<file path="src/rtl/fifo_wr_arbiter.sv">
// ---------------------------------------------------------------------------
// fifo_wr_arbiter
//
// Round-robin write-side arbiter that shares a single sync_fifo write port
// between NUM_REQ valid/ready requesters. One requester at a time holds a
// grant for a burst of up to MAX_BURST beats. Priority then rotates to the
// requester after the last grant holder. Grant decisions are registered.
// The path from the current grant to the FIFO write strobe is combinational.
//
// Optional build macro: FIFO_WR_ARBITER_STATS_EN
//   Adds beat_count, which holds one saturating 16-bit beat counter per
//   requester.
//
// Ports:
//   clk           : clock
//   rst_n         : asynchronous active-low reset
//   req_valid     : per-requester beat valid                 [NUM_REQ]
//   req_data      : requester i data at [i*DATA_WIDTH +: DATA_WIDTH]
//   req_ready     : per-requester accept, one-hot or zero    [NUM_REQ]
//   fifo_write    : write strobe to the FIFO
//   fifo_wr_data  : write data to the FIFO                   [DATA_WIDTH]
//   fifo_wr_full  : FIFO full flag
//   grant_valid   : a grant is currently held
//   grant_id      : index of the current grant holder        [IW]
//   beat_count    : (stats build only) per-requester counters [NUM_REQ*16]
// ---------------------------------------------------------------------------
module fifo_wr_arbiter #(
    parameter  int NUM_REQ    = 4,
    parameter  int DATA_WIDTH = 8,
    parameter  int MAX_BURST  = 4,
    localparam int IW         = $clog2(NUM_REQ)
) (
    input  logic                          clk,
    input  logic                          rst_n,
    input  logic [NUM_REQ-1:0]            req_valid,
    input  logic [NUM_REQ*DATA_WIDTH-1:0] req_data,
    output logic [NUM_REQ-1:0]            req_ready,
    output logic                          fifo_write,
    output logic [DATA_WIDTH-1:0]         fifo_wr_data,
    input  logic                          fifo_wr_full,
    output logic                          grant_valid,
    output logic [IW-1:0]                 grant_id
`ifdef FIFO_WR_ARBITER_STATS_EN
    ,
    output logic [NUM_REQ*16-1:0]         beat_count
`endif
);

    // The burst counter only has to reach MAX_BURST-1.
    localparam int CW = (MAX_BURST > 1) ? $clog2(MAX_BURST) : 1;
    localparam logic [CW-1:0] LAST_BEAT = CW'(MAX_BURST - 1);

    typedef enum logic {
        S_IDLE  = 1'b0,
        S_BURST = 1'b1
    } state_t;

    state_t          r_state;
    logic            r_grant_valid;
    logic [IW-1:0]   r_grant_id;
    logic [IW-1:0]   r_last_grant;
    logic [CW-1:0]   r_burst_cnt;

    logic            w_xfer;
    logic            w_any_req;
    logic [IW-1:0]   w_winner;
    logic [NUM_REQ-1:0] w_ready;
    logic [DATA_WIDTH-1:0] w_slice [NUM_REQ];

    // Index that is k positions after base, wrapping modulo NUM_REQ.
    // This also works when NUM_REQ is not a power of two.
    function automatic logic [IW-1:0] rr_idx(input logic [IW-1:0] base, input int k);
        int s;
        s = (int'(base) + k) % NUM_REQ;
        return IW'(s);
    endfunction

    for (genvar g = 0; g < NUM_REQ; g++) begin : g_slice
        assign w_slice[g] = req_data[g*DATA_WIDTH +: DATA_WIDTH];
    end

    // Round-robin search that starts one position after the last holder.
    // The loop walks from the farthest candidate to the nearest one, so the
    // last match written is the nearest requesting index.
    always_comb begin
        w_winner = r_last_grant;
        for (int k = NUM_REQ; k >= 1; k--) begin
            if (req_valid[rr_idx(r_last_grant, k)]) begin
                w_winner = rr_idx(r_last_grant, k);
            end
        end
    end

    assign w_any_req = |req_valid;

    always_comb begin
        w_ready = '0;
        if (r_grant_valid && !fifo_wr_full) begin
            w_ready[r_grant_id] = 1'b1;
        end
    end

    assign w_xfer       = r_grant_valid & req_valid[r_grant_id] & ~fifo_wr_full;
    assign req_ready    = w_ready;
    assign fifo_write   = w_xfer;
    assign fifo_wr_data = w_slice[r_grant_id];
    assign grant_valid  = r_grant_valid;
    assign grant_id     = r_grant_id;

    always_ff @(posedge clk or negedge rst_n) begin
        if (!rst_n) begin
            r_state       <= S_IDLE;
            r_grant_valid <= 1'b0;
            r_grant_id    <= '0;
            r_burst_cnt   <= '0;
            r_last_grant  <= IW'(NUM_REQ - 1);
        end else begin
            case (r_state)
                S_IDLE: begin
                    if (w_any_req) begin
                        r_grant_id    <= w_winner;
                        r_grant_valid <= 1'b1;
                        r_burst_cnt   <= '0;
                        r_state       <= S_BURST;
                    end
                end
                S_BURST: begin
                    if (w_xfer) begin
                        if (r_burst_cnt == LAST_BEAT) begin
                            r_last_grant  <= r_grant_id;
                            r_grant_valid <= 1'b0;
                            r_burst_cnt   <= '0;
                            r_state       <= S_IDLE;
                        end else begin
                            r_burst_cnt <= r_burst_cnt + CW'(1);
                        end
                    end else if (!req_valid[r_grant_id]) begin
                        // The holder went idle. A full-FIFO stall with the
                        // holder still valid keeps the grant indefinitely.
                        r_last_grant  <= r_grant_id;
                        r_grant_valid <= 1'b0;
                        r_burst_cnt   <= '0;
                        r_state       <= S_IDLE;
                    end
                end
                default: begin
                    r_state       <= S_IDLE;
                    r_grant_valid <= 1'b0;
                    r_burst_cnt   <= '0;
                end
            endcase
        end
    end

`ifdef FIFO_WR_ARBITER_STATS_EN
    logic [15:0] r_beat_cnt [NUM_REQ];

    always_ff @(posedge clk or negedge rst_n) begin
        if (!rst_n) begin
            for (int i = 0; i < NUM_REQ; i++) begin
                r_beat_cnt[i] <= '0;
            end
        end else begin
            for (int i = 0; i < NUM_REQ; i++) begin
                if (w_xfer && (r_grant_id == IW'(i)) && (r_beat_cnt[i] != 16'hFFFF)) begin
                    r_beat_cnt[i] <= r_beat_cnt[i] + 16'd1;
                end
            end
        end
    end

    for (genvar g = 0; g < NUM_REQ; g++) begin : g_stats
        assign beat_count[g*16 +: 16] = r_beat_cnt[g];
    end
`endif

endmodule
</file>
<file path="config.mk">
export PLATFORM = ihp-sg13g2
export DESIGN_NAME = fifo_wr_arbiter
export DESIGN_NICKNAME = d
export VERILOG_FILES = /design/src/rtl/fifo_wr_arbiter.sv
export SDC_FILE = /design/constraint.sdc
export NUM_CORES = 1
export LEC_CHECK = 0
export BUFFER_PORTS_ARGS = -buffer_cell sg13g2_buf_4
export CAP_MARGIN = 20
export CORE_AREA = 22 22 85 88
export DETAILED_ROUTE_END_ITERATION = 8
export DIE_AREA = 0 0 107 110
export SYNTH_ARGS = -nofsm -noshare
export SYNTH_HDL_FRONTEND = slang
export SYNTH_SLANG_ARGS = --single-unit
</file>
<file path="constraint.sdc">
create_clock -name clk -period 1.1 [get_ports clk]
set_input_delay 0.22 -clock clk [delete_from_list [all_inputs] [get_ports clk]]
set_output_delay 0.22 -clock clk [all_outputs]
set_load 0.05 [all_outputs]
</file>
# [Word level (Yosys, flattened, before mapping)]
# Cells that the tools add are included.
# W data, S select, Z words.
[word_totals] ff_bits=8 input_bits=39 output_inout_bits=16 elab_cells=74
[op_classes] n_addsub=5 magnitude_cmp=7 n_eq_ne=6 n_mux=38 bitwise_logic=5 reduce_logical=8
[op_table] op="$mux W2" count=11
[op_table] op="$bmux W8 S2" count=1
[op_table] op="$mux W8" count=2
[op_table] op="$lt A2 B3 Y1 const B" count=5
[op_table] op="$mux W1" count=14
[op_table] op="$bmux W1 S2" count=5
[op_table] op="$add A2 B1 Y2 const B" count=3
[op_table] op="$reduce_and A3 Y1" count=2
[op_table] op="$add A2 B2 Y2 const B" count=2
[op_table] op="$mux W4" count=1
[op_table] op="$ne A2 B2 Y1 const B" count=2
[op_table] op="$pmux W1 S2" count=2
[op_table] op="$pmux W2 S2" count=1
[op_table] op="$reduce_and A2 Y1" count=2
[op_table] op="$reduce_or A4 Y1" count=1
[op_table] op="$ge A3 B3 Y1 const B" count=1
[op_table] op="$ne A3 B2 Y1 const B" count=1
[op_table] op="$ne A3 B3 Y1 const B" count=1
[op_table] op="$not A2 Y3" count=1
[op_table] op="$and A1 B1 Y1" count=2
[op_table] op="$demux W1 S2" count=1
[op_table] op="$eq A2 B2 Y1 const B" count=1
[op_table] op="$ge A2 B1 Y1 const B" count=1
[op_table] op="$logic_and A1 B1 Y1" count=2
[op_table] op="3 further kinds" count=4

# [Longest topological paths before layout]
# Gate-level depths: netlist of run 1.
[logic_depth] word_depth=7 depth_mapped=5

# [Worst setup path before layout of run 1]
# Ideal clock, no wire load.
[synth_path] kind="register -> output" from="reg r_grant_id[1] (netlist: grant_id[1])" to="out req_ready[0]" t_arrival_ns=1.082 required_time_ns=0.880 path_slack_ns=-0.202 stages_incl_launch_ff=4 path_buffers=2 cell_sequence="dfrbpq_1 buf_8 buf_2 nor3_1"
[synth_via] elab_chain_cells=5 word_cells_on_any_way=6
[synth_rtl] element="from (decl)" line_no="60" text="logic [IW-1:0] r_grant_id;"
[synth_rtl] element="from (signal assigned)" line_no="121" text="r_grant_id <= w_winner;"
[synth_rtl] element="$lt A2 B3 Y1 (implied by the code) or $ge A2 B1 Y1 (tied branches)" line_no="99" text="w_ready[r_grant_id] = 1'b1;"
[synth_rtl] element="$logic_and A1 B1 Y1 (implied by the code)" line_no="99"
[synth_rtl] element="$mux W1 (implied by the code)" line_no="99"
[synth_rtl] element="$demux W1 S2 (*)" line_no="99"
[synth_rtl] element="$mux W4 (*)" line_no="98" text="if (r_grant_valid && !fifo_wr_full) begin"
[synth_rtl] element="to (decl)" line_no="37" text="output logic [NUM_REQ-1:0] req_ready,"
# Mark *: on every way between the ends. The rest lies on a longest branch, timed or not.

# [Worst setup path in the final report of run 1]
[layout_path] from="reg r_grant_id[1] (netlist: grant_id[1])" to="out fifo_write"
[layout_via] elab_chain_cells=4
[layout_rtl] element="$bmux W1 S2" line_no="103" text="assign w_xfer = r_grant_valid & req_valid[r_grant_id] & ~fifo_wr_full;"
[layout_rtl] element="$mux W1 (implied by the code)" line_no="103"
[layout_rtl] element="$and A1 B1 Y1 (2 in series)" line_no="103"
[layout_rtl] element="to (decl)" line_no="38" text="output logic fifo_write,"
# No other way between the ends. The select of a mux whose other input is x is not followed.

==> flow_results.xml, run 1 <==
<?xml version="1.0" encoding="UTF-8"?>
<metrics>
  <group name="setup_path">
    <metric name="rrSetupSlack" unit="ns">0.06</metric>
    <metric name="endpoint_of_the_most_critical_register_to_register_path" unit="">r_last_grant[1]$_DFFE_PN1P_</metric>
    <metric name="capture_point_of_the_worst_path" unit="">fifo_write</metric>
    <metric name="worstReg2RegStart" unit="">grant_id[1]$_DFFE_PN0P_</metric>
    <metric name="cp-end-kind" unit="">primary output</metric>
    <metric name="cp_max_fo" unit="">5</metric>
    <metric name="timing_worst_setup_path_type" unit="">reg -&gt; out</metric>
    <metric name="worst_setup_path_startpoint" unit="">grant_id[1]$_DFFE_PN0P_</metric>
    <metric name="rr_worst_depth" unit="">6</metric>
    <metric name="required_time_of_the_critical_path" unit="ns">0.88</metric>
    <metric name="cp_data_arrival_time" unit="ns">0.90</metric>
    <metric name="crit_path_start_kind" unit="">flop</metric>
  </group>
  <group name="placement">
    <metric name="placed_cells" unit="">126</metric>
    <metric name="place_hpwl" unit="mm">3.60</metric>
    <metric name="dpl-instance-area" unit="mm^2">0.00210</metric>
    <metric name="numPortBuffers" unit="">54</metric>
    <metric name="gp_routability_congestion" unit="">0.631</metric>
  </group>
  <group name="route">
    <metric name="post_drt_wl_per_cell" unit="um">30.2</metric>
    <metric name="total_number_of_vias" unit="">763</metric>
    <metric name="drtAntennaViolNets" unit="">0</metric>
    <metric name="initialDrtViolationCount" unit="">27</metric>
    <metric name="routed_wl" unit="mm">4.16</metric>
    <metric name="drt-pass1-iter-count" unit="">4</metric>
    <metric name="viasPerCell" unit="">5.53</metric>
    <metric name="post_route_drc" unit="">0</metric>
  </group>
  <group name="timing">
    <metric name="timing.fmax" unit="MHz">889</metric>
    <metric name="timing_hold_violations_final" unit="">0</metric>
    <metric name="rsz0062_at_grt" unit="">true</metric>
    <metric name="pins_over_their_fanout_limit" unit="">0</metric>
    <metric name="fin_worst_hold_slack" unit="ns">0.278</metric>
    <metric name="finalMaxSlewViolations" unit="">0</metric>
    <metric name="max_slew.worst_pin.slew" unit="ns">0.238</metric>
    <metric name="worst_slew_margin_rel" unit="%">90.5</metric>
    <metric name="layout_worst_path_cycle_share" unit="%">102</metric>
    <metric name="report.final.setup_viol" unit="">1</metric>
    <metric name="final_period_minus_worst_setup_slack" unit="ns">1.12</metric>
    <metric name="final.setup_skew" unit="ns">0.00314</metric>
    <metric name="finalWorstSetupSlack" unit="ns">-0.0248</metric>
  </group>
  <group name="power">
    <metric name="power_frac_seq" unit="%">27.4</metric>
    <metric name="internal_power" unit="mW">1.46</metric>
    <metric name="combPwrFrac" unit="%">67.3</metric>
    <metric name="total_switching_power" unit="mW">1.02</metric>
    <metric name="total_power_of_the_final_layout" unit="mW">2.49</metric>
    <metric name="power_leakage" unit="nW">132</metric>
    <metric name="power_density" unit="mW/mm^2">1130</metric>
    <metric name="switching_share_of_power" unit="%">41.1</metric>
    <metric name="irDropWorstVdd" unit="mV">9.45</metric>
    <metric name="fraction_of_power_consumed_by_the_clock_network" unit="%">5.2</metric>
  </group>
  <group name="logic_synthesis">
    <metric name="seq_area_frac_synth" unit="%">30.3</metric>
    <metric name="synth_flop_cell" unit="">sg13g2_dfrbpq_1</metric>
    <metric name="yosys_register_bits" unit="">8</metric>
    <metric name="ys_top_cells_by_count" unit="">8 x sg13g2_dfrbpq_1, 8 x sg13g2_mux4_1, 7 x sg13g2_o21ai_1</metric>
    <metric name="top_cells_by_area_synth" unit="">sg13g2_dfrbpq_1 30%, sg13g2_mux4_1 24%, sg13g2_mux2_1 7.0%, sg13g2_o21ai_1 4.9%, sg13g2_nor3_1 4.2%</metric>
    <metric name="synth_nets" unit="">110</metric>
    <metric name="netlist.area_leader.share" unit="%">30.3</metric>
    <metric name="synth_cell_types" unit="">24</metric>
    <metric name="syn-cell-area" unit="mm^2">0.00129</metric>
    <metric name="netlist.top_cell.by_area" unit="">sg13g2_dfrbpq_1</metric>
    <metric name="synth.avg_cell_area" unit="um^2">18.2</metric>
    <metric name="syn-instance-count" unit="">71</metric>
    <metric name="number_of_warnings_issued_by_yosys" unit="">1</metric>
  </group>
  <group name="floorplan">
    <metric name="die_x" unit="um">107</metric>
    <metric name="ios" unit="">55</metric>
    <metric name="fp-row-count" unit="">17</metric>
    <metric name="tap_cells" unit="">0</metric>
    <metric name="die_area" unit="mm^2">0.0118</metric>
    <metric name="starting_utilization_of_the_core_area" unit="%">32.0</metric>
    <metric name="die-height" unit="um">110</metric>
    <metric name="core-area" unit="mm^2">0.00404</metric>
  </group>
  <group name="clocking">
    <metric name="clk_slew_on_worst_s_h_paths" unit="ns">0.05</metric>
    <metric name="clock_path_buffers" unit="">2</metric>
    <metric name="htree_levels" unit="">1</metric>
    <metric name="tritoncts_num_sinks" unit="">8</metric>
    <metric name="ctsRootBufferMaster" unit="">sg13g2_buf_2</metric>
    <metric name="cts_buffers" unit="">3</metric>
    <metric name="worst_skew_pair.late_latency" unit="ns">0.16</metric>
    <metric name="cts_tree" unit="">done</metric>
  </group>
  <group name="cells_and_area">
    <metric name="layout_cell_share_with_drive_strength_beyond_1" unit="%">52.2</metric>
    <metric name="syn2layout_area_growth" unit="%">70.5</metric>
    <metric name="fin_util" unit="%">54.6</metric>
    <metric name="multi_input_comb_area" unit="um^2">849</metric>
    <metric name="antennaDiodeCount" unit="">0</metric>
    <metric name="sequential_cell_area" unit="um^2">396</metric>
    <metric name="layout.cell_area.non_filler" unit="mm^2">0.00221</metric>
    <metric name="fillCellCount" unit="">240</metric>
    <metric name="layout.cells.non_filler" unit="">138</metric>
    <metric name="fin_nets" unit="">178</metric>
  </group>
  <group name="global_route">
    <metric name="grt_first_pass_wirelength" unit="mm">6.04</metric>
    <metric name="grt_usage" unit="%">5.00</metric>
    <metric name="number_of_global_route_vias_before_repair" unit="">843</metric>
    <metric name="antenna_found_initial" unit="">0</metric>
    <metric name="grt_start_max_net_pins" unit="">9</metric>
    <metric name="gr-total-overflow" unit="">0</metric>
  </group>
  <group name="hold_path">
    <metric name="min_path_type" unit="">in -&gt; async</metric>
  </group>
  <group name="flow_run">
    <metric name="drv.max_cap_violation_count" unit="">0</metric>
  </group>
  <group name="run_status">
    <metric name="status" unit="">finished with violations</metric>
    <metric name="violated_checks" unit="">negative setup slack</metric>
  </group>
</metrics>
## power by group through the flow
stage	clock network, mW	registers (mW)	logic [mW]
detailed placement	0	0.683	1.62
CTS	0.133	0.681	1.66
global placement	0	0.679	1.60
global route	0.144	0.695	1.76
floorplan	0	0.743	1.06
finish	0.130	0.682	1.67
## worst min-delay path by stage
stage / slack, ns / end
after global placement: 0.33 / grant_valid$_DFFE_PN0P_
after floorplan: 0.32 / grant_valid$_DFFE_PN0P_
after CTS: 0.28 / r_burst_cnt[1]$_DFFE_PN0P_
after global routing: 0.27 / r_burst_cnt[1]$_DFFE_PN0P_
after detailed placement: 0.33 / grant_valid$_DFFE_PN0P_
final: 0.28 / r_burst_cnt[1]$_DFFE_PN0P_
## per-stage QoR
| step | setup slack [ns] | setup TNS, ns |
|---|---|---|
| final | -0.0248 | -0.0248 |
| after CTS | -0.0262 | -0.0262 |
| after detailed placement | 0.0858 | 0 |
| after floorplan | -0.0507 | -0.106 |
| after global routing | -0.0550 | -0.107 |
| after global placement | 0.0941 | 0 |
## area by class of cell
type | count | share of cell area, %
Clock buffer | 4 | 1.56
Inverter | 5 | 1.23
Timing Repair Buffer | 66 | 40.8
Multi-Input combinational cell | 55 | 38.5
Sequential cell | 8 | 17.9
## what timing repair did
| action | in CTS | in global routing |
|---|---|---|
| hold buffers | 0 | 0 |
| gates resized for setup | 2 | 1 |
| setup buffers | 3 | 5 |
| setup endpoints to repair | 9 | 10 |
## cell usage in the layout, fill, tap and decap left out, drive strengths merged, types with 2 or more instances in the layout
cell,n
a21oi,3
nor2,6
buf,70
nand2,4
a21o,2
mux2,6
mux4,8
dfrbpq,8
o21ai,7
nor3,9
and2,2
inv,5
## kinds of logic after synthesis
group,after synthesis,share of synthesized area [%]
AO/OA/AOI/OAI,13,10.1
XOR/XNOR,1,1.12
buffers and inverters,8,5.19
flip-flops,8,30.3
multiplexers,14,32.1
AND/OR/NAND/NOR,27,21.2
## state kept, by name (all words and copies together) (netlist names)
register,count
r_last_grant,2
r_burst_cnt,2
r_state,1
grant_valid,1
grant_id,2
## metal layers
metal   wire [um]  vias up  track usage, %
Metal4         95        0               0
Metal1          -      415               -
Metal5          0        -               0
Metal3       2260       21            9.55
Metal2       1800      327            10.5
## critical path, cell delays in order, from the launching register on
cell	delay, ns
sg13g2_dfrbpq_2	0.23
sg13g2_mux2_2	0.20
sg13g2_mux2_1	0.13
sg13g2_and2_1	0.08
sg13g2_buf_4	0.10
Note: power is estimated with default switching activity, not from simulation.
==> run 2, diff against run 1 <==
--- a/config.mk
+++ b/config.mk
@@ -10,6 +10,7 @@
 export CORE_AREA = 22 22 85 88
 export DETAILED_ROUTE_END_ITERATION = 8
 export DIE_AREA = 0 0 107 110
+export PLACE_DENSITY = 0.74
 export SYNTH_ARGS = -nofsm -noshare
 export SYNTH_HDL_FRONTEND = slang
 export SYNTH_SLANG_ARGS = --single-unit
==> flow_results.xml, run 2 (synthesized netlist as in run 1, its figures left out) <==
<?xml version="1.0" encoding="UTF-8"?>
<metrics>
  <group name="run_status">
    <metric name="status" unit="">finished with violations</metric>
    <metric name="violated_checks" unit="">negative setup slack</metric>
  </group>
  <group name="clocking">
    <metric name="worst_skew_pair.late_latency" unit="ns">0.16</metric>
    <metric name="clk_slew_on_worst_s_h_paths" unit="ns">0.05</metric>
    <metric name="clock_path_buffers" unit="">2</metric>
    <metric name="hold_buffers" unit="">0</metric>
    <metric name="cts_buffers" unit="">3</metric>
    <metric name="htree_levels" unit="">1</metric>
    <metric name="tritoncts_num_sinks" unit="">8</metric>
    <metric name="ctsRootBufferMaster" unit="">sg13g2_buf_2</metric>
    <metric name="cts_tree" unit="">done</metric>
  </group>
  <group name="floorplan">
    <metric name="die_area" unit="mm^2">0.0118</metric>
    <metric name="fp-row-count" unit="">17</metric>
    <metric name="die_x" unit="um">107</metric>
    <metric name="core-area" unit="mm^2">0.00404</metric>
    <metric name="ios" unit="">55</metric>
    <metric name="die-height" unit="um">110</metric>
    <metric name="tap_cells" unit="">0</metric>
    <metric name="starting_utilization_of_the_core_area" unit="%">32.0</metric>
  </group>
  <group name="route">
    <metric name="routed-wl-metal3" unit="mm">2.10</metric>
    <metric name="total_number_of_vias" unit="">726</metric>
    <metric name="initialDrtViolationCount" unit="">23</metric>
    <metric name="top_layer_used" unit="">Metal5</metric>
    <metric name="drtAntennaViolNets" unit="">0</metric>
    <metric name="post_route_drc" unit="">0</metric>
    <metric name="routed-wl-metal4" unit="um">37</metric>
    <metric name="drt-pass1-iter-count" unit="">4</metric>
    <metric name="post_drt_wl_per_cell" unit="um">31.1</metric>
    <metric name="routed_wl" unit="mm">4.23</metric>
    <metric name="viasPerCell" unit="">5.34</metric>
    <metric name="routedLengthmetal2" unit="mm">2.09</metric>
  </group>
  <group name="timing">
    <metric name="finalWorstSetupSlack" unit="ns">-0.00608</metric>
    <metric name="layout_worst_path_cycle_share" unit="%">101</metric>
    <metric name="timing.fmax" unit="MHz">904</metric>
    <metric name="fin_worst_hold_slack" unit="ns">0.282</metric>
    <metric name="max_slew.worst_pin.slew" unit="ns">0.234</metric>
    <metric name="final.setup_skew" unit="ns">0.00161</metric>
    <metric name="worst_slew_margin_rel" unit="%">90.7</metric>
    <metric name="final_period_minus_worst_setup_slack" unit="ns">1.11</metric>
    <metric name="rsz0062_at_grt" unit="">true</metric>
    <metric name="timing_hold_violations_final" unit="">0</metric>
    <metric name="pins_over_their_fanout_limit" unit="">0</metric>
    <metric name="finalMaxSlewViolations" unit="">0</metric>
    <metric name="report.final.setup_viol" unit="">1</metric>
  </group>
  <group name="setup_path">
    <metric name="cp_data_arrival_time" unit="ns">0.89</metric>
    <metric name="endpoint_of_the_most_critical_register_to_register_path" unit="">r_last_grant[1]$_DFFE_PN1P_</metric>
    <metric name="cp-end-kind" unit="">primary output</metric>
    <metric name="cp_max_fo" unit="">4</metric>
    <metric name="timing_worst_setup_path_type" unit="">reg -&gt; out</metric>
    <metric name="worstReg2RegStart" unit="">grant_valid$_DFFE_PN0P_</metric>
    <metric name="rr_worst_depth" unit="">5</metric>
    <metric name="crit_path_start_kind" unit="">flop</metric>
    <metric name="rrSetupSlack" unit="ns">0.11</metric>
    <metric name="required_time_of_the_critical_path" unit="ns">0.88</metric>
  </group>
  <group name="global_route">
    <metric name="gr-total-overflow" unit="">0</metric>
    <metric name="grt_start_max_net_pins" unit="">9</metric>
    <metric name="grt_usage" unit="%">5.01</metric>
    <metric name="antenna_found_initial" unit="">0</metric>
    <metric name="grt_first_pass_wirelength" unit="mm">6.08</metric>
    <metric name="number_of_global_route_vias_before_repair" unit="">789</metric>
  </group>
  <group name="power">
    <metric name="power_leakage" unit="nW">131</metric>
    <metric name="irDropWorstVdd" unit="mV">5.94</metric>
    <metric name="power_density" unit="mW/mm^2">1140</metric>
  </group>
  <group name="placement">
    <metric name="gp_routability_congestion" unit="">0.615</metric>
    <metric name="numPortBuffers" unit="">54</metric>
    <metric name="placed_cells" unit="">125</metric>
    <metric name="dpl_worst_slack" unit="ns">0.0562</metric>
    <metric name="place_hpwl" unit="mm">3.62</metric>
  </group>
  <group name="cells_and_area">
    <metric name="syn2layout_area_growth" unit="%">71.7</metric>
    <metric name="layout.cells.non_filler" unit="">136</metric>
    <metric name="layout_cell_share_with_drive_strength_beyond_1" unit="%">53.7</metric>
    <metric name="final_cell_mix" unit="">52 x sg13g2_buf_4, 8 x sg13g2_mux4_1, 7 x sg13g2_o21ai_1</metric>
    <metric name="fillCellCount" unit="">236</metric>
    <metric name="antennaDiodeCount" unit="">0</metric>
    <metric name="fin_nets" unit="">177</metric>
    <metric name="leading_cell_type_in_the_layout_fill_and_taps_excluded" unit="">sg13g2_buf_4</metric>
  </group>
  <group name="hold_path">
    <metric name="min_path_type" unit="">in -&gt; async</metric>
  </group>
  <group name="flow_run">
    <metric name="drv.max_cap_violation_count" unit="">0</metric>
  </group>
</metrics>
-- run 2: cell count changes in the layout (fill, tap and decap cells not counted) --
| cell | change |
|---|---|
| sg13g2_buf_4 | -3 |
| sg13g2_inv_2 | +1 |
| sg13g2_buf_1 | -2 |
| sg13g2_buf_8 | +3 |
| sg13g2_inv_1 | -1 |
-- run 2: metal layers --
metal	vias up	track usage, %
Metal5	-	0
Metal4	2	0
Metal3	18	9.04
Metal2	293	11.2
Metal1	413	-
-- run 2: timing repair --
item	CTS	global route
pin swaps	0	1
resized for setup	4	5
endpoints found under the setup margin	9	5
setup buffers	4	4
-- run 2: worst max-delay path, cell delays in order, from the launching register on --
cell and delay, ns:
sg13g2_dfrbpq_2 0.22, sg13g2_mux2_2 0.19, sg13g2_mux2_1 0.13, sg13g2_and2_1 0.09
sg13g2_buf_8 0.09
-- run 2: worst max path at each step --
stage / slack (ns) / endpoint / depth (start not counted) / from
3_3_place_gp: 0.07 / fifo_wr_data[7] / 3 / grant_id[1]$_DFFE_PN0P_
6_report: -0.006 / fifo_write / 4 / grant_id[1]$_DFFE_PN0P_
4_1_cts: -0.01 / fifo_write / 4 / grant_id[1]$_DFFE_PN0P_
5_1_grt: -0.06 / fifo_write / 4 / grant_id[1]$_DFFE_PN0P_
2_1_floorplan: -0.05 / req_ready[1] / 3 / grant_valid$_DFFE_PN0P_
3_5_place_dp: 0.06 / fifo_wr_data[2] / 3 / grant_id[1]$_DFFE_PN0P_
-- run 2: cell type report --
type | instances | area, um^2 | share of cell area (%)
multi-input cells | 55 | 849 | 38.2
repair buffers | 65 | 920 | 41.4
flip-flops and latches | 8 | 396 | 17.8
clock buffers | 3 | 27.2 | 1.23
inverters | 5 | 29.0 | 1.31
-- run 2: power by group --
part / internal (mW) / switching [mW]
Sequential: 0.572 / 0.110
Clock: 0.0541 / 0.0698
Combinational: 0.866 / 0.850
Total: 1.49 / 1.03
-- run 2: per-stage QoR --
stage	instance area [um^2]	TNS, ns	total power, mW	utilization (%)
2_1_floorplan	1320	-0.106	1.80	-
3_3_place_gp	2080	0	2.25	51.5
3_5_place_dp	2080	0	2.27	51.5
4_1_cts	2160	-0.0129	2.45	53.5
5_1_grt	2220	-0.0737	2.65	55.0
6_report	2220	-0.00608	2.52	55.0
==> run 3, diff against run 2 <==
==> constraint.sdc (replaced) <==
create_clock -name clk -period 1.1 [get_ports clk]
set_input_delay 0.055 -clock clk [delete_from_list [all_inputs] [get_ports clk]]
set_output_delay 0.055 -clock clk [all_outputs]
set_load 0.05 [all_outputs]
==> flow_results.xml, run 3 (synthesized netlist as in run 1, its figures left out) <==
<?xml version="1.0" encoding="UTF-8"?>
<metrics>
  <group name="cells_and_area">
    <metric name="final_cell_mix" unit="">54 x sg13g2_buf_4, 8 x sg13g2_mux4_1, 8 x sg13g2_dfrbpq_1</metric>
    <metric name="layout.cell_area.non_filler" unit="mm^2">0.00212</metric>
    <metric name="fin_util" unit="%">52.5</metric>
    <metric name="leading_cell_type_in_the_layout_fill_and_taps_excluded" unit="">sg13g2_buf_4</metric>
    <metric name="fillCellCount" unit="">226</metric>
    <metric name="syn2layout_area_growth" unit="%">64.0</metric>
    <metric name="antennaDiodeCount" unit="">0</metric>
    <metric name="layout_cell_share_with_drive_strength_beyond_1" unit="%">52.3</metric>
    <metric name="layout.cells.non_filler" unit="">130</metric>
    <metric name="multi_input_comb_area" unit="um^2">849</metric>
    <metric name="sequential_cell_area" unit="um^2">392</metric>
    <metric name="fin_nets" unit="">171</metric>
  </group>
  <group name="setup_path">
    <metric name="cp_top_family" unit="">buffers and inverters</metric>
    <metric name="cp_max_fo" unit="">8</metric>
    <metric name="endpoint_of_the_most_critical_register_to_register_path" unit="">r_last_grant[0]$_DFFE_PN1P_</metric>
    <metric name="slowest_delay" unit="ns">0.28</metric>
    <metric name="rrSetupSlack" unit="ns">0.20</metric>
    <metric name="timing_worst_setup_path_type" unit="">reg -&gt; out</metric>
    <metric name="cp_data_arrival_time" unit="ns">0.95</metric>
    <metric name="capture_point_of_the_worst_path" unit="">fifo_wr_data[6]</metric>
    <metric name="crit_path_cell_trace" unit="">buf_2 -&gt; mux4_1 -&gt; buf_4</metric>
    <metric name="wp_buf_inv" unit="">2</metric>
    <metric name="slowest_stage" unit="">sg13g2_mux4_1</metric>
    <metric name="crit_path_start_kind" unit="">flop</metric>
    <metric name="worstReg2RegStart" unit="">r_state$_DFF_PN0_</metric>
    <metric name="required_time_of_the_critical_path" unit="ns">1.04</metric>
    <metric name="rr_worst_depth" unit="">4</metric>
    <metric name="critical_path_depth" unit="">3</metric>
    <metric name="worst_setup_path_startpoint" unit="">grant_id[1]$_DFFE_PN0P_</metric>
    <metric name="cp-end-kind" unit="">primary output</metric>
  </group>
  <group name="timing">
    <metric name="pins_over_their_fanout_limit" unit="">0</metric>
    <metric name="worst_slew_margin_rel" unit="%">91.3</metric>
    <metric name="timing_hold_violations_final" unit="">0</metric>
    <metric name="final.setup_skew" unit="ns">0.00382</metric>
    <metric name="timing.fmax" unit="MHz">995</metric>
    <metric name="rsz0062_at_grt" unit="">false</metric>
    <metric name="finalWorstSetupSlack" unit="ns">0.0945</metric>
    <metric name="timing.setup.tns" unit="ns">0</metric>
    <metric name="report.final.setup_viol" unit="">0</metric>
    <metric name="layout_worst_path_cycle_share" unit="%">91.4</metric>
    <metric name="finalMaxSlewViolations" unit="">0</metric>
    <metric name="fin_worst_hold_slack" unit="ns">0.128</metric>
    <metric name="final_period_minus_worst_setup_slack" unit="ns">1.01</metric>
    <metric name="max_slew.worst_pin.slew" unit="ns">0.219</metric>
  </group>
  <group name="floorplan">
    <metric name="die_area" unit="mm^2">0.0118</metric>
    <metric name="die-height" unit="um">110</metric>
    <metric name="core-area" unit="mm^2">0.00404</metric>
    <metric name="ios" unit="">55</metric>
    <metric name="die_x" unit="um">107</metric>
    <metric name="starting_utilization_of_the_core_area" unit="%">32.0</metric>
    <metric name="fp-row-count" unit="">17</metric>
    <metric name="tap_cells" unit="">0</metric>
  </group>
  <group name="placement">
    <metric name="place_hpwl" unit="mm">3.67</metric>
    <metric name="dpl_worst_slack" unit="ns">0.136</metric>
    <metric name="placed_cells" unit="">127</metric>
    <metric name="gp_routability_congestion" unit="">0.500</metric>
    <metric name="numPortBuffers" unit="">54</metric>
    <metric name="dpl-instance-area" unit="mm^2">0.00209</metric>
  </group>
  <group name="clocking">
    <metric name="tritoncts_num_sinks" unit="">8</metric>
    <metric name="cts_setup_buffers" unit="">0</metric>
    <metric name="worst_skew_pair.late_latency" unit="ns">0.14</metric>
    <metric name="htree_levels" unit="">1</metric>
    <metric name="ctsRootBufferMaster" unit="">sg13g2_buf_2</metric>
    <metric name="cts_buffers" unit="">3</metric>
    <metric name="clk_slew_on_worst_s_h_paths" unit="ns">0.05</metric>
    <metric name="hold_buffers" unit="">0</metric>
    <metric name="cts_tree" unit="">done</metric>
    <metric name="clock_path_buffers" unit="">2</metric>
  </group>
  <group name="route">
    <metric name="routedLengthmetal2" unit="mm">2.60</metric>
    <metric name="total_number_of_vias" unit="">749</metric>
    <metric name="routed-wl-metal4" unit="um">0</metric>
    <metric name="initialDrtViolationCount" unit="">38</metric>
    <metric name="routed_wl" unit="mm">3.98</metric>
    <metric name="drtAntennaViolNets" unit="">0</metric>
    <metric name="routed-wl-metal3" unit="mm">1.38</metric>
    <metric name="drt-pass1-iter-count" unit="">4</metric>
    <metric name="post_drt_wl_per_cell" unit="um">30.6</metric>
    <metric name="post_route_drc" unit="">0</metric>
    <metric name="viasPerCell" unit="">5.76</metric>
  </group>
  <group name="global_route">
    <metric name="gr-total-overflow" unit="">0</metric>
    <metric name="number_of_global_route_vias_before_repair" unit="">782</metric>
    <metric name="antenna_found_initial" unit="">0</metric>
    <metric name="grt_first_pass_wirelength" unit="mm">5.90</metric>
    <metric name="grt_usage" unit="%">4.74</metric>
    <metric name="grt_start_max_net_pins" unit="">9</metric>
  </group>
  <group name="power">
    <metric name="total_switching_power" unit="uW">968</metric>
    <metric name="fraction_of_power_consumed_by_the_clock_network" unit="%">4.4</metric>
    <metric name="power_leakage" unit="nW">138</metric>
    <metric name="irDropWorstVdd" unit="mV">5.46</metric>
    <metric name="combPwrFrac" unit="%">67.5</metric>
    <metric name="power_density" unit="mW/mm^2">1110</metric>
    <metric name="switching_share_of_power" unit="%">41.1</metric>
    <metric name="total_power_of_the_final_layout" unit="mW">2.36</metric>
    <metric name="power_frac_seq" unit="%">28.1</metric>
    <metric name="internal_power" unit="mW">1.39</metric>
  </group>
  <group name="hold_path">
    <metric name="min_path_type" unit="">in -&gt; async</metric>
  </group>
  <group name="run_status">
    <metric name="status" unit="">complete, no violations</metric>
  </group>
  <group name="flow_run">
    <metric name="drv.max_cap_violation_count" unit="">0</metric>
  </group>
</metrics>
## run 3: how the worst min path moves through the flow
stage / start / end / slack (ns) / depth (start not counted)
2_1_floorplan: rst_n / grant_id[0]$_DFFE_PN0P_ / 0.15 / 0
3_3_place_gp: rst_n / r_state$_DFF_PN0_ / 0.28 / 1
3_5_place_dp: rst_n / r_last_grant[1]$_DFFE_PN1P_ / 0.28 / 1
4_1_cts: rst_n / r_last_grant[1]$_DFFE_PN1P_ / 0.13 / 1
5_1_grt: rst_n / r_last_grant[0]$_DFFE_PN1P_ / 0.13 / 1
6_report: rst_n / r_last_grant[1]$_DFFE_PN1P_ / 0.13 / 1
## run 3: area by class of cell
type,instances,area share (%)
repair buffers,59,38.9
clock buffers,3,1.28
multi-input cells,55,40.0
inverters,5,1.28
flip-flops and latches,8,18.5
## run 3: power by group through the flow
stage	Sequential, mW	Clock (mW)	Combinational (mW)
6_report	0.662	0.104	1.59
5_1_grt	0.679	0.117	1.68
3_3_place_gp	0.663	0	1.58
2_1_floorplan	0.735	0	1.05
4_1_cts	0.663	0.107	1.61
3_5_place_dp	0.667	0	1.60
## run 3: worst register-to-register path, stage delays in order (launching register included)
cell and delay, ns:
sg13g2_dfrbpq_1 0.23, sg13g2_inv_1 0.13, sg13g2_nor3_2 0.07, sg13g2_nor3_2 0.16, sg13g2_mux2_1 0.20
## run 3: layer usage
layer,part of all wire [%],vias to the layer above,track usage (%)
Metal1,-,399,-
Metal2,65,350,14.4
Metal3,35,0,5.57
Metal4,0,0,0
Metal5,0,-,0
## run 3: what timing repair did
item | 4_1_cts | 5_1_grt
gates resized for setup | 1 | 1
endpoints found under the setup margin | 4 | 1
endpoints found under the hold margin | 0 | 0
